[src/rtl/serial_adder_if.sv]
// Handshake bundle for serial_adder: operand input channel and result output channel.
// SERIAL_ADDER_OVERFLOW_EN adds the out_overflow signal.
interface serial_adder_if #(
  parameter int unsigned WIDTH = 8
);
  logic             in_valid;
  logic             in_ready;
  logic [WIDTH-1:0] in_a;
  logic [WIDTH-1:0] in_b;
  logic             in_carry;
  logic             out_valid;
  logic             out_ready;
  logic [WIDTH-1:0] out_sum;
  logic             out_carry;
`ifdef SERIAL_ADDER_OVERFLOW_EN
  logic             out_overflow;
`endif

  modport master (
    output in_valid, in_a, in_b, in_carry, out_ready,
`ifdef SERIAL_ADDER_OVERFLOW_EN
    input  out_overflow,
`endif
    input  in_ready, out_valid, out_sum, out_carry
  );

  modport slave (
    input  in_valid, in_a, in_b, in_carry, out_ready,
`ifdef SERIAL_ADDER_OVERFLOW_EN
    output out_overflow,
`endif
    output in_ready, out_valid, out_sum, out_carry
  );
endinterface

[src/rtl/serial_adder.sv]
// Bit-serial WIDTH-bit adder: one full_adder plus a registered carry, LSB first.
// Define SERIAL_ADDER_OVERFLOW_EN to add the signed-overflow output.
module full_adder (
  input  logic a,
  input  logic b,
  input  logic carry_in,
  output logic sum,
  output logic carry_out
);
  assign sum       = a ^ b ^ carry_in;
  assign carry_out = (a & b) | (carry_in & (a ^ b));
endmodule

module serial_adder #(
  parameter int unsigned WIDTH = 8
) (
  input logic          clk,
  input logic          rst,
  serial_adder_if.slave bus
);
  localparam int unsigned CW = (WIDTH > 1) ? $clog2(WIDTH) : 1;
  localparam logic [CW-1:0] LAST = CW'(WIDTH - 1);

  localparam logic [1:0] IDLE = 2'd0;
  localparam logic [1:0] RUN  = 2'd1;
  localparam logic [1:0] DONE = 2'd2;

  logic [1:0]       state_q, state_d;
  logic [WIDTH-1:0] a_sr_q, a_sr_d;
  logic [WIDTH-1:0] b_sr_q, b_sr_d;
  logic [WIDTH-1:0] sum_q, sum_d;
  logic             carry_q, carry_d;
  logic [CW-1:0]    cnt_q, cnt_d;
  logic             fa_sum, fa_cout;

  full_adder u_fa (
    .a        (a_sr_q[0]),
    .b        (b_sr_q[0]),
    .carry_in (carry_q),
    .sum      (fa_sum),
    .carry_out(fa_cout)
  );

`ifdef SERIAL_ADDER_OVERFLOW_EN
  logic ovf_q, ovf_d;
`endif

  always_comb begin
    state_d = state_q;
    a_sr_d  = a_sr_q;
    b_sr_d  = b_sr_q;
    sum_d   = sum_q;
    carry_d = carry_q;
    cnt_d   = cnt_q;
`ifdef SERIAL_ADDER_OVERFLOW_EN
    ovf_d   = ovf_q;
`endif
    case (state_q)
      IDLE: begin
        if (bus.in_valid) begin
          a_sr_d  = bus.in_a;
          b_sr_d  = bus.in_b;
          carry_d = bus.in_carry;
          cnt_d   = '0;
          state_d = RUN;
        end
      end
      RUN: begin
        a_sr_d  = a_sr_q >> 1;
        b_sr_d  = b_sr_q >> 1;
        // Shift-then-insert keeps this legal for WIDTH=1 (no zero-width slice).
        sum_d            = sum_q >> 1;
        sum_d[WIDTH-1]   = fa_sum;
        carry_d = fa_cout;
        cnt_d   = cnt_q + CW'(1);
        if (cnt_q == LAST) begin
          state_d = DONE;
`ifdef SERIAL_ADDER_OVERFLOW_EN
          ovf_d   = carry_q;
`endif
        end
      end
      DONE: begin
        if (bus.out_ready) state_d = IDLE;
      end
      default: state_d = IDLE;
    endcase
  end

  always_ff @(posedge clk or posedge rst) begin
    if (rst) begin
      state_q <= IDLE;
      a_sr_q  <= '0;
      b_sr_q  <= '0;
      sum_q   <= '0;
      carry_q <= 1'b0;
      cnt_q   <= '0;
`ifdef SERIAL_ADDER_OVERFLOW_EN
      ovf_q   <= 1'b0;
`endif
    end else begin
      state_q <= state_d;
      a_sr_q  <= a_sr_d;
      b_sr_q  <= b_sr_d;
      sum_q   <= sum_d;
      carry_q <= carry_d;
      cnt_q   <= cnt_d;
`ifdef SERIAL_ADDER_OVERFLOW_EN
      ovf_q   <= ovf_d;
`endif
    end
  end

  assign bus.in_ready  = (state_q == IDLE);
  assign bus.out_valid = (state_q == DONE);
  assign bus.out_sum   = sum_q;
  assign bus.out_carry = carry_q;
`ifdef SERIAL_ADDER_OVERFLOW_EN
  // Carry into the MSB xor carry out of it is the two's-complement overflow.
  assign bus.out_overflow = ovf_q ^ carry_q;
`endif
endmodule

[src/flat_wrapper.sv]
// flat-port wrapper written by rule: the top's interface ports become plain ports
module serial_adder_flat 
#(
  parameter int unsigned WIDTH = 8
)
  (clk, rst, bus_in_valid, bus_in_a, bus_in_b, bus_in_carry, bus_out_ready, bus_in_ready, bus_out_valid, bus_out_sum, bus_out_carry);
  serial_adder_if #(.WIDTH(WIDTH)) bus_i ();
  input logic clk;
  input logic rst;
  input wire logic [$bits(bus_i.in_valid)-1:0] bus_in_valid;
  input wire logic [$bits(bus_i.in_a)-1:0] bus_in_a;
  input wire logic [$bits(bus_i.in_b)-1:0] bus_in_b;
  input wire logic [$bits(bus_i.in_carry)-1:0] bus_in_carry;
  input wire logic [$bits(bus_i.out_ready)-1:0] bus_out_ready;
  output wire logic [$bits(bus_i.in_ready)-1:0] bus_in_ready;
  output wire logic [$bits(bus_i.out_valid)-1:0] bus_out_valid;
  output wire logic [$bits(bus_i.out_sum)-1:0] bus_out_sum;
  output wire logic [$bits(bus_i.out_carry)-1:0] bus_out_carry;
  assign bus_i.in_valid = bus_in_valid;
  assign bus_i.in_a = bus_in_a;
  assign bus_i.in_b = bus_in_b;
  assign bus_i.in_carry = bus_in_carry;
  assign bus_i.out_ready = bus_out_ready;
  assign bus_in_ready = bus_i.in_ready;
  assign bus_out_valid = bus_i.out_valid;
  assign bus_out_sum = bus_i.out_sum;
  assign bus_out_carry = bus_i.out_carry;
  serial_adder #(.WIDTH(WIDTH)) u_core (.clk(clk), .rst(rst), .bus(bus_i));
endmodule
[config.mk]
export PLATFORM = ihp-sg13g2
export DESIGN_NAME = serial_adder_flat
export DESIGN_NICKNAME = d
export VERILOG_FILES = /design/src/rtl/serial_adder_if.sv /design/src/rtl/serial_adder.sv /design/src/flat_wrapper.sv
export SDC_FILE = /design/constraint.sdc
export NUM_CORES = 1
export LEC_CHECK = 0
export BUFFER_PORTS_ARGS = -buffer_cell sg13g2_buf_2
export CAP_MARGIN = 20
export CORE_UTILIZATION = 54
export CTS_CLUSTER_DIAMETER = 100
export DETAILED_ROUTE_END_ITERATION = 8
export PLACE_DENSITY = 0.8
export SETUP_SLACK_MARGIN = 0.5
export SLEW_MARGIN = 10
export SYNTH_ARGS = -nofsm -noshare
export SYNTH_HDL_FRONTEND = slang
export SYNTH_SLANG_ARGS = --single-unit
[constraint.sdc]
create_clock -name clk -period 1.07 [get_ports clk]
set_clock_uncertainty 0.05 [all_clocks]
set_input_delay 0.107 -clock clk [delete_from_list [all_inputs] [get_ports clk]]
set_output_delay 0.107 -clock clk [all_outputs]
set_load 0.02 [all_outputs]
==> results of run 1 <==
logic make-up after synthesis:
group	synth area share (%)
buffers and inverters	6.949
multiplexers	25.02
XOR/XNOR	1.112
AO/OA/AOI/OAI	5.001
AND/OR/NAND/NOR	5.629
flip-flops	56.29
final cells by class:
class	instances	area, µm²	area share (%)
repair buffers	64	743.9	21.96
clock buffers	12	103.4	3.053
flip-flops and latches	30	1491	44.03
multi-input cells	68	997.9	29.46
clock inverters	2	10.89	0.3214
inverters	6	39.92	1.178
state kept, by name, summed over array words and instances, names as in the netlist:
signal	count
u_core.a_sr_q	8
u_core.b_sr_q	8
u_core.bus.out_carry	1
u_core.bus.out_sum	8
u_core.cnt_q	3
u_core.state_q	2
how the worst max path moves through the flow:
| stage | cells after the start | slack (ns) | to |
|---|---|---|---|
| final | 5 | 0.13 | u_core.b_sr_q[6] |
| after detailed placement | 3 | 0.1 | u_core.a_sr_q[4] |
| after global routing | 3 | 0.09 | bus_in_ready |
| after global placement | 3 | 0.11 | u_core.a_sr_q[4] |
| after CTS | 3 | 0.16 | u_core.b_sr_q[6] |
| after floorplan | 4 | 0.14 | u_core.b_sr_q[0] |
metal layers:
layer / GRT usage [%] / share of wire, % / up-vias
Metal4: 0 / 0.45 / 0
Metal5: 0 / 0 / -
Metal1: - / - / 547
Metal2: 16.70 / 59 / 429
Metal3: 9.124 / 41 / 6
per-stage QoR:
stage	instances	util (%)	hold WS, ns
after floorplan	110	-	0.1592
after global placement	147	60.92	0.2311
after detailed placement	147	60.92	0.2420
after CTS	178	70.33	-0.006687
after global routing	182	72.03	-0.01583
final	182	72.03	-0.0001935
cells in the mapped netlist (all sizes together):
master  count  area, µm²
nor2        3      21.77
nor2b       2      18.14
xnor2       1      14.52
nand2b      2      23.59
a221oi      1      14.52
nand4       1      10.89
a21oi       1      9.072
nand3       2      18.14
buf         6      148.8
xor2        1      14.52
nand2       5      36.29
a21o        1      12.70
and2        1      9.072
mux2       36      653.2
a22oi       2      21.70
inv         6      32.66
nor3        1      9.072
o21ai       8      72.58
dfrbpq     30       1470
placed cells by master, fill, tap and decap left out, types with 2 or more instances in the layout:
cell type,Yosys,routed
mux2_1,36,36
buf_2,1,34
buf_1,0,26
dfrbpq_1,30,18
buf_8,4,13
dfrbpq_2,0,12
o21ai_1,8,8
inv_1,6,6
nand2_2,0,4
buf_4,0,3
nor2b_2,0,2
nand3_1,2,2
nor2_1,3,2
a22oi_1,2,2
worst min-delay path: cells and delay by family:
kind | cells | cell delay (ns)
AND/OR/NAND/NOR | 2 | 0.10
buffers and inverters | 1 | 0.06
power by group:
part | internal [mW] | switching [mW]
sequential | 2.25 | 0.249
combinational | 1.27 | 0.659
clock | 0.201 | 0.269
what timing repair did:
action | in CTS | in global routing
pin swaps | 4 | 2
endpoints found under the hold margin | 2 | 2
resized for setup | 31 | 9
setup endpoints to repair | 41 | 41
setup buffers | 17 | 4
==> out/qor.yml, run 1 <==
outcome:
  status: "finished with violations"
  violations: "negative hold slack"
routing:
  routed_via_density: 5.396
  drt-initial-drc-count: 66
  wl_per_cell_um: 24.47
  ant_nets: 0
  dr_wl_metal3_mm: 1.814
  drt_pass1_iterations: 4
  wl_metal4_um: 20
  drc: 0
  wl_metal2_mm: 2.618
  totalWireLength_mm: 4.453
  dr_total_vias: 982
yosys:
  netlist_area_um2: 2611
  yosysSeqAreaShare_pct: 56.29
  syn-instance-count: 110
  synth_seq_cells: 30
  ys_types: 22
  syn_area_per_cell_um2: 23.74
  synth_warnings: 1
  synth_nets: 131
pwr:
  p_leak_nw: 113.0
  p_per_area_nw_per_um2: 1444
  power.total_mw: 4.893
  ir_drop_mv: 7.712
floorplan:
  start_util_pct: 55.52
  coreArea_um2: 4703
  boundaryPins: 32
  fp-row-count: 18
  die-area_um2: 10930
  die_x_um: 104.5
  die_h_um: 104.5
  n_tap_cell: 0
placement:
  placed_area_um2: 2865
  hpwl_mm: 3.153
  place_ws_ns: 0.09840
  routabilityCongestion: 0.5141
  port-buffer-count: 31
worst_setup_path:
  r2r-start: "u_core.state_q[0]"
  slowest_delay_ns: 0.21
  cp_max_fo: 8
  crit_start: "u_core.state_q[0]"
  worst-path-buf-inv: 2
  start_kind: "flop"
  crit_family: "multiplexers"
  r2r_slack_ns: 0.13
  reg2reg_depth: 5
  slowest_stage: "dfrbpq_2"
  required_ns: 1.15
  path_common_cell: "mux2_1"
  crit_chain: "buf_1, nand2b_2, buf_4, mux2_1, mux2_1"
  crit_type: "reg -> reg"
  rr_endpoint: "u_core.b_sr_q[6]"
  crit_path_end_kind: "flop"
  cp.arrival_ns: 1.02
sta:
  drv_fanout: 0
  tightest_slew_ns: 0.2455
  period_needed_ns: 0.9378
  grt_setup_unrepaired: "yes"
  timing.hold.ws_ns: -0.0001935
  drv_slew: 0
  maxSlewHeadroom_pct: 90.21
  setup_tns_ns: 0
  fmax_mhz: 1066
  hold_viol_final: 1
  post-route-period-util_pct: 87.64
  setup_ws_ns: 0.1322
  setup_viol: 0
global_routing:
  grt_max_degree: 9
  antenna_found_initial: 0
  track_usage_pct: 6.207
  overflow: 0
  grt_pass1_vias: 1046
  grt_pass1_wl_mm: 6.962
clock_tree:
  cts.sinks: 30
  cts_made_buffers: 9
  tritoncts: "done"
  path_clk_slew_ns: 0.05
  cts_buffer_depth: 2
  clockRootBuffer: "buf_2"
  clk_latency_ns: 0.25
  htreeDepth: 3
final_layout:
  post_route_cells_drive_above_1_share_pct: 40.66
  filler_cell_count: 193
  final_cell_area_um2: 3387
  num-nets-final: 200
  area_growth_pct: 29.74
  diodes: 0
flow_run:
  drv_cap: 0
worst_hold_path:
  hold_depth: 3
  hold_class: "in -> reg"
  hp-start: "bus_in_a[7]"
  whs_endpoint: "u_core.a_sr_q[7]"
Note: power is estimated with default switching activity, not from simulation.
==> inputs of run 2 (changes only) <==
==> constraint.sdc (replaced) <==
create_clock -name clk -period 1.07 [get_ports clk]
set_clock_uncertainty 0.05 [all_clocks]
set_input_delay 0.107 -clock clk [delete_from_list [all_inputs] [get_ports clk]]
set_output_delay 0.107 -clock clk [all_outputs]
set_load 0.1 [all_outputs]
==> run 2 against run 1 <==
Compared with the run above:
- die area did not move
- routed wire length rose by 16%
- largest cell class unchanged
- core utilization up 5.3 points
- the flow now finishes without violations
- clock-buffer cell count grew 2
- combinational power increased by 45%
- cell area rose by 7.3%
- hold slack improved by 0.0074 ns
- sequential power rose by 2%
- register-to-register slack barely moved
- global-route usage rose by 0.78 points
- via count is 7.3% higher
- flip-flop and latch count is the same
==> out/qor.yml, run 2 (same netlist as run 1, synthesis figures left out) <==
sta:
  maxSlewHeadroom_pct: 92.39
  drv_slew: 0
  timing.hold.ws_ns: 0.007215
  setup_tns_ns: 0
  setup_viol: 0
  period_needed_ns: 0.9479
  drv_fanout: 0
  grt_setup_unrepaired: "yes"
  fmax_mhz: 1055
  hold_viol_final: 0
  tightest_slew_ns: 0.1909
  post-route-period-util_pct: 88.59
pwr:
  switchingPower_mw: 1.817
  p_leak_nw: 106.2
  intPower_mw: 4.027
  power.total_mw: 5.845
  seq_power_share_pct: 43.8
  p_comb_share_pct: 47.7
  p_per_area_nw_per_um2: 1607
  clkPwrFrac_pct: 8.5
  netSwitchingFraction_pct: 31.09
  ir_drop_mv: 6.346
clock_tree:
  cts.sinks: 30
  cts_made_buffers: 9
  tritoncts: "done"
  path_clk_slew_ns: 0.06
  clk_latency_ns: 0.24
  htreeDepth: 3
  clockRootBuffer: "buf_2"
  cts_buffer_depth: 2
  cts_hold_buf: 1
final_layout:
  final_cell_area_um2: 3636
  diodes: 0
  num-nets-final: 204
  final_cell_mix: "36 x mux2_1, 32 x buf_2, 31 x buf_1, 19 x dfrbpq_1, 11 x dfrbpq_2"
  post_route_cells_drive_above_1_share_pct: 37.77
  area_growth_pct: 39.26
  final_cells: 188
  layout_commonest_cell: "mux2_1"
  filler_cell_count: 171
worst_setup_path:
  r2r-start: "u_core.state_q[0]"
  cp.arrival_ns: 1.01
  r2r_slack_ns: 0.12
  crit_family: "compound AO/OA/AOI/OAI gates"
  crit_type: "reg -> reg"
  path_common_cell: "o21ai_1"
  slowest_stage: "dfrbpq_2"
  cp_max_fo: 5
  worst-path-buf-inv: 2
  crit_path_end_kind: "flop"
  rr_endpoint: "u_core.cnt_q[2]"
  slowest_delay_ns: 0.22
  required_ns: 1.13
  reg2reg_depth: 5
  crit_chain: "o21ai_1, buf_2, buf_1, o21ai_1, o21ai_1"
  start_kind: "flop"
global_routing:
  grt_pass1_vias: 1147
  track_usage_pct: 6.990
  overflow: 0
  grt_max_degree: 9
  antenna_found_initial: 0
  grt_pass1_wl_mm: 7.783
routing:
  ant_nets: 0
  wl_metal4_um: 131
  totalWireLength_mm: 5.177
  dr_wl_metal3_mm: 1.902
  routed_via_density: 5.606
  drc: 0
  drt-initial-drc-count: 74
  wl_metal2_mm: 3.129
  drt_pass1_iterations: 4
  wl_per_cell_um: 27.54
  dr_total_vias: 1054
worst_hold_path:
  hold_depth: 3
  whs_endpoint: "u_core.state_q[1]"
  hold_class: "in -> reg"
  hp-start: "bus_out_ready"
floorplan:
  fp-row-count: 18
  start_util_pct: 55.52
  boundaryPins: 32
  die_x_um: 104.5
  die-area_um2: 10930
  coreArea_um2: 4703
  die_h_um: 104.5
  n_tap_cell: 0
placement:
  placed_area_um2: 2885
  port-buffer-count: 31
  routabilityCongestion: 0.5168
  hpwl_mm: 3.291
  placed_cells: 149
flow_run:
  drv_cap: 0
outcome:
  status: "finished, final reports clean"
-- run 2: metal layers --
metal / up-vias / track usage, % / share of wire [%]
Metal3: 27 / 9.192 / 37
Metal5: - / 0 / 0.27
Metal1: 559 / - / -
Metal2: 465 / 20.26 / 60
Metal4: 3 / 0 / 2.5
-- run 2: power groups by stage --
stage | Clock [mW] | Combinational, mW | Sequential, mW
after floorplan | 0 | 1.20 | 3.01
after global placement | 0 | 1.86 | 2.49
after detailed placement | 0 | 1.91 | 2.51
after CTS | 0.499 | 2.62 | 2.55
after global routing | 0.574 | 2.94 | 2.59
final | 0.497 | 2.79 | 2.56
-- run 2: cell type report --
| cell class | instances | area, µm² | share of cell area [%] |
|---|---|---|---|
| clock inverters | 2 | 10.89 | 0.2994 |
| repair buffers | 68 | 988.8 | 27.20 |
| flip-flops and latches | 30 | 1490 | 40.97 |
| multi-input cells | 68 | 988.8 | 27.20 |
| clock buffers | 14 | 117.9 | 3.244 |
| inverters | 6 | 39.92 | 1.098 |
-- run 2: worst min-delay path: stages --
cell and delay (ns):
buf_2 0.05, nand2b_1 0.06, o21ai_1 0.04
-- run 2: what timing repair did --
| action | 4_1_cts | 5_1_grt |
|---|---|---|
| setup buffers | 17 | 5 |
| gates resized for setup | 43 | 8 |
| pin swaps | 3 | 5 |
| endpoints found under the hold margin | 2 | 2 |
| setup endpoints to repair | 41 | 41 |
-- run 2: per-stage QoR --
step	utilization, %	worst slack (ns)
5_1_grt	77.31	0.07449
3_3_place_gp	61.34	0.1045
3_5_place_dp	61.34	0.06177
4_1_cts	75.27	0.1547
2_1_floorplan	-	0.1178
6_report	77.31	0.1221
-- run 2: worst max path at each step --
stage	slack [ns]	depth (start not counted)	end	start
after global routing	0.07	5	u_core.cnt_q[0]	u_core.state_q[0]
after floorplan	0.12	4	u_core.a_sr_q[7]	u_core.state_q[0]
after detailed placement	0.06	4	u_core.b_sr_q[5]	u_core.state_q[1]
after CTS	0.15	5	u_core.bus.out_sum[0]	u_core.state_q[0]
after global placement	0.10	4	u_core.b_sr_q[0]	u_core.state_q[1]
final	0.12	5	u_core.cnt_q[2]	u_core.state_q[0]
==> inputs of run 3 (changes only) <==
--- a/config.mk
+++ b/config.mk
@@ -5,6 +5,7 @@
 export SDC_FILE = /design/constraint.sdc
 export NUM_CORES = 1
 export LEC_CHECK = 0
+export ABC_AREA = 1
 export BUFFER_PORTS_ARGS = -buffer_cell sg13g2_buf_2
 export CAP_MARGIN = 20
 export CORE_UTILIZATION = 54
@@ -12,7 +13,7 @@
 export DETAILED_ROUTE_END_ITERATION = 8
 export PLACE_DENSITY = 0.8
 export SETUP_SLACK_MARGIN = 0.5
-export SLEW_MARGIN = 10
+export SLEW_MARGIN = 20
 export SYNTH_ARGS = -nofsm -noshare
 export SYNTH_HDL_FRONTEND = slang
 export SYNTH_SLANG_ARGS = --single-unit
==> run 3 against run 2 <==
Compared with the run above:
- maximum frequency up 1.4%
- global-route usage up 0.46 points
- first-iteration DRC count is 47% higher
- largest power group unchanged
- the run now ends with negative hold slack unresolved
==> out/qor.yml, run 3 <==
outcome:
  status: "finished with violations"
  violations: "negative hold slack"
placement:
  routabilityCongestion: 0.5055
  hpwl_mm: 3.519
  port-buffer-count: 31
routing:
  wl_per_cell_um: 28.14
  drc: 0
  routed_via_density: 5.817
  drt_pass1_iterations: 4
  drt-initial-drc-count: 109
  ant_nets: 0
  totalWireLength_mm: 6.443
  dr_total_vias: 1332
floorplan:
  start_util_pct: 58.91
  boundaryPins: 32
  die-area_um2: 10890
  coreArea_um2: 4411
  die_x_um: 104.4
  die_h_um: 104.4
  n_tap_cell: 0
  fp-row-count: 17
clock_tree:
  clk_latency_ns: 0.23
  cts.sinks: 30
  path_clk_slew_ns: 0.06
  htreeDepth: 3
  cts_made_buffers: 9
  clockRootBuffer: "buf_2"
  tritoncts: "done"
  cts_buffer_depth: 2
worst_hold_path:
  hold_class: "in -> reg"
  hp-start: "bus_in_a[7]"
  hold_depth: 3
  whs_endpoint: "u_core.a_sr_q[7]"
pwr:
  netSwitchingFraction_pct: 35.84
  p_per_area_nw_per_um2: 1695
  seq_power_share_pct: 39.9
  switchingPower_mw: 2.364
  intPower_mw: 4.232
  p_comb_share_pct: 52.6
  p_leak_nw: 79.29
  ir_drop_mv: 19.58
  clkPwrFrac_pct: 7.5
sta:
  fmax_mhz: 1069
  tightest_slew_ns: 0.2373
  setup_tns_ns: 0
  setup_viol: 0
  maxSlewHeadroom_pct: 90.54
  hold_viol_final: 1
  drv_slew: 0
  timing.hold.ws_ns: -0.0009525
  drv_fanout: 0
  period_needed_ns: 0.9352
  grt_setup_unrepaired: "yes"
  post-route-period-util_pct: 87.40
flow_run:
  drv_cap: 0
global_routing:
  grt_pass1_wl_mm: 8.632
  track_usage_pct: 7.455
  antenna_found_initial: 0
  overflow: 0
  grt_max_degree: 9
  grt_pass1_vias: 1263
yosys:
  synthMostInstantiatedCell: "dfrbpq_1"
  synth_top_area_share_pct: 56.56
  yosysSeqAreaShare_pct: 56.56
  synth_nets: 173
  ys_types: 16
  netlist_area_um2: 2598
  synth_top_cell_by_area: "dfrbpq_1"
  synthFlopType: "dfrbpq_1"
  syn_area_per_cell_um2: 17.09
  synth_seq_cells: 30
  synthTopCellsByArea: "dfrbpq_1 57%, o21ai_1 6.6%, a21oi_1 5.6%"
  synth_common_cells: "30 x dfrbpq_1, 20 x nor2_1, 19 x nand2_1, 19 x o21ai_1, 16 x a21oi_1"
  synth_warnings: 1
  syn-instance-count: 152
worst_setup_path:
  r2r_slack_ns: 0.13
  slowest_stage: "dfrbpq_2"
  r2r-start: "u_core.state_q[0]"
  crit_type: "reg -> reg"
  rr_endpoint: "u_core.a_sr_q[4]"
  slowest_delay_ns: 0.23
  crit_chain: "o21ai_1, inv_4, buf_8, buf_16, nor2_2, a21oi_2"
  cp.arrival_ns: 1.00
  crit_path_end_kind: "flop"
  cp_max_fo: 8
  reg2reg_depth: 6
  start_kind: "flop"
  required_ns: 1.14
final_layout:
  area_growth_pct: 49.72
  multiInputGateArea_um2: 1056
  layout_commonest_cell: "buf_2"
  final_cell_mix: "32 x buf_2, 28 x buf_1, 19 x o21ai_1, 19 x dfrbpq_1, 18 x nor2_2"
  seq_area_um2: 1490
  post_route_cells_drive_above_1_share_pct: 43.67
  filler_cell_count: 125
  num-nets-final: 246
  diodes: 0
## run 3: critical path: cells and delay by family, from the launching register on
kind	cells	cell delay, ns
flip-flops	1	0.23
AO/OA/AOI/OAI	2	0.22
buffers and inverters	3	0.27
AND/OR/NAND/NOR	1	0.05
## run 3: logic make-up after synthesis
family                 share of synthesized area (%)
flip-flops                                     56.56
AND/OR/NAND/NOR                                19.06
AO/OA/AOI/OAI                                  12.22
multiplexers                                   4.888
buffers and inverters                          7.263
## run 3: metal layers
metal	vias to the layer above	GRT usage, %	wire length [µm]
Metal1	670	-	-
Metal2	617	20.80	3789
Metal3	40	10.19	2293
Metal4	5	0.2689	323
Metal5	-	0	37
## run 3: cell type report
class,instances,share of cell area (%)
Multi-Input combinational cell,104,27.15
Clock buffer,13,2.845
Timing Repair Buffer,69,29.34
Inverter,11,2.099
Sequential cell,30,38.29
Clock inverter,2,0.2799
## run 3: power by group through the flow
stage | Sequential [mW] | Clock, mW | Combinational, mW
final | 2.63 | 0.494 | 3.47
after global routing | 2.67 | 0.555 | 3.65
after CTS | 2.61 | 0.481 | 3.00
after detailed placement | 2.57 | 0 | 2.07
after global placement | 2.54 | 0 | 1.99
after floorplan | 3.06 | 0 | 1.26
## run 3: worst max-delay path by stage
stage,start,to
after global placement,u_core.state_q[1],u_core.b_sr_q[4]
after CTS,u_core.state_q[0],u_core.a_sr_q[1]
after detailed placement,u_core.state_q[1],u_core.b_sr_q[2]
after global routing,u_core.state_q[1],u_core.a_sr_q[1]
final,u_core.state_q[0],u_core.a_sr_q[4]
after floorplan,u_core.state_q[0],u_core.b_sr_q[7]
## run 3: stage by stage
stage / total power [mW] / worst slack [ns] / utilization, % / instance area [µm²] / instances
2_1_floorplan: 4.325 / 0.1287 / - / 2731 / 152
3_3_place_gp: 4.529 / 0.1568 / 67.67 / 2985 / 192
5_1_grt: 6.874 / 0.1041 / 88.19 / 3890 / 229
6_report: 6.596 / 0.1348 / 88.19 / 3890 / 229
4_1_cts: 6.094 / 0.2020 / 83.50 / 3683 / 220
3_5_place_dp: 4.639 / 0.08373 / 67.67 / 2985 / 192
## run 3: timing repair
item                       4_1_cts  5_1_grt
setup buffers                   13        9
gates resized for setup         59       14
pin swaps                        6        9
gates cloned                     0        0
setup endpoints to repair       41       41
hold endpoints to repair         1        2
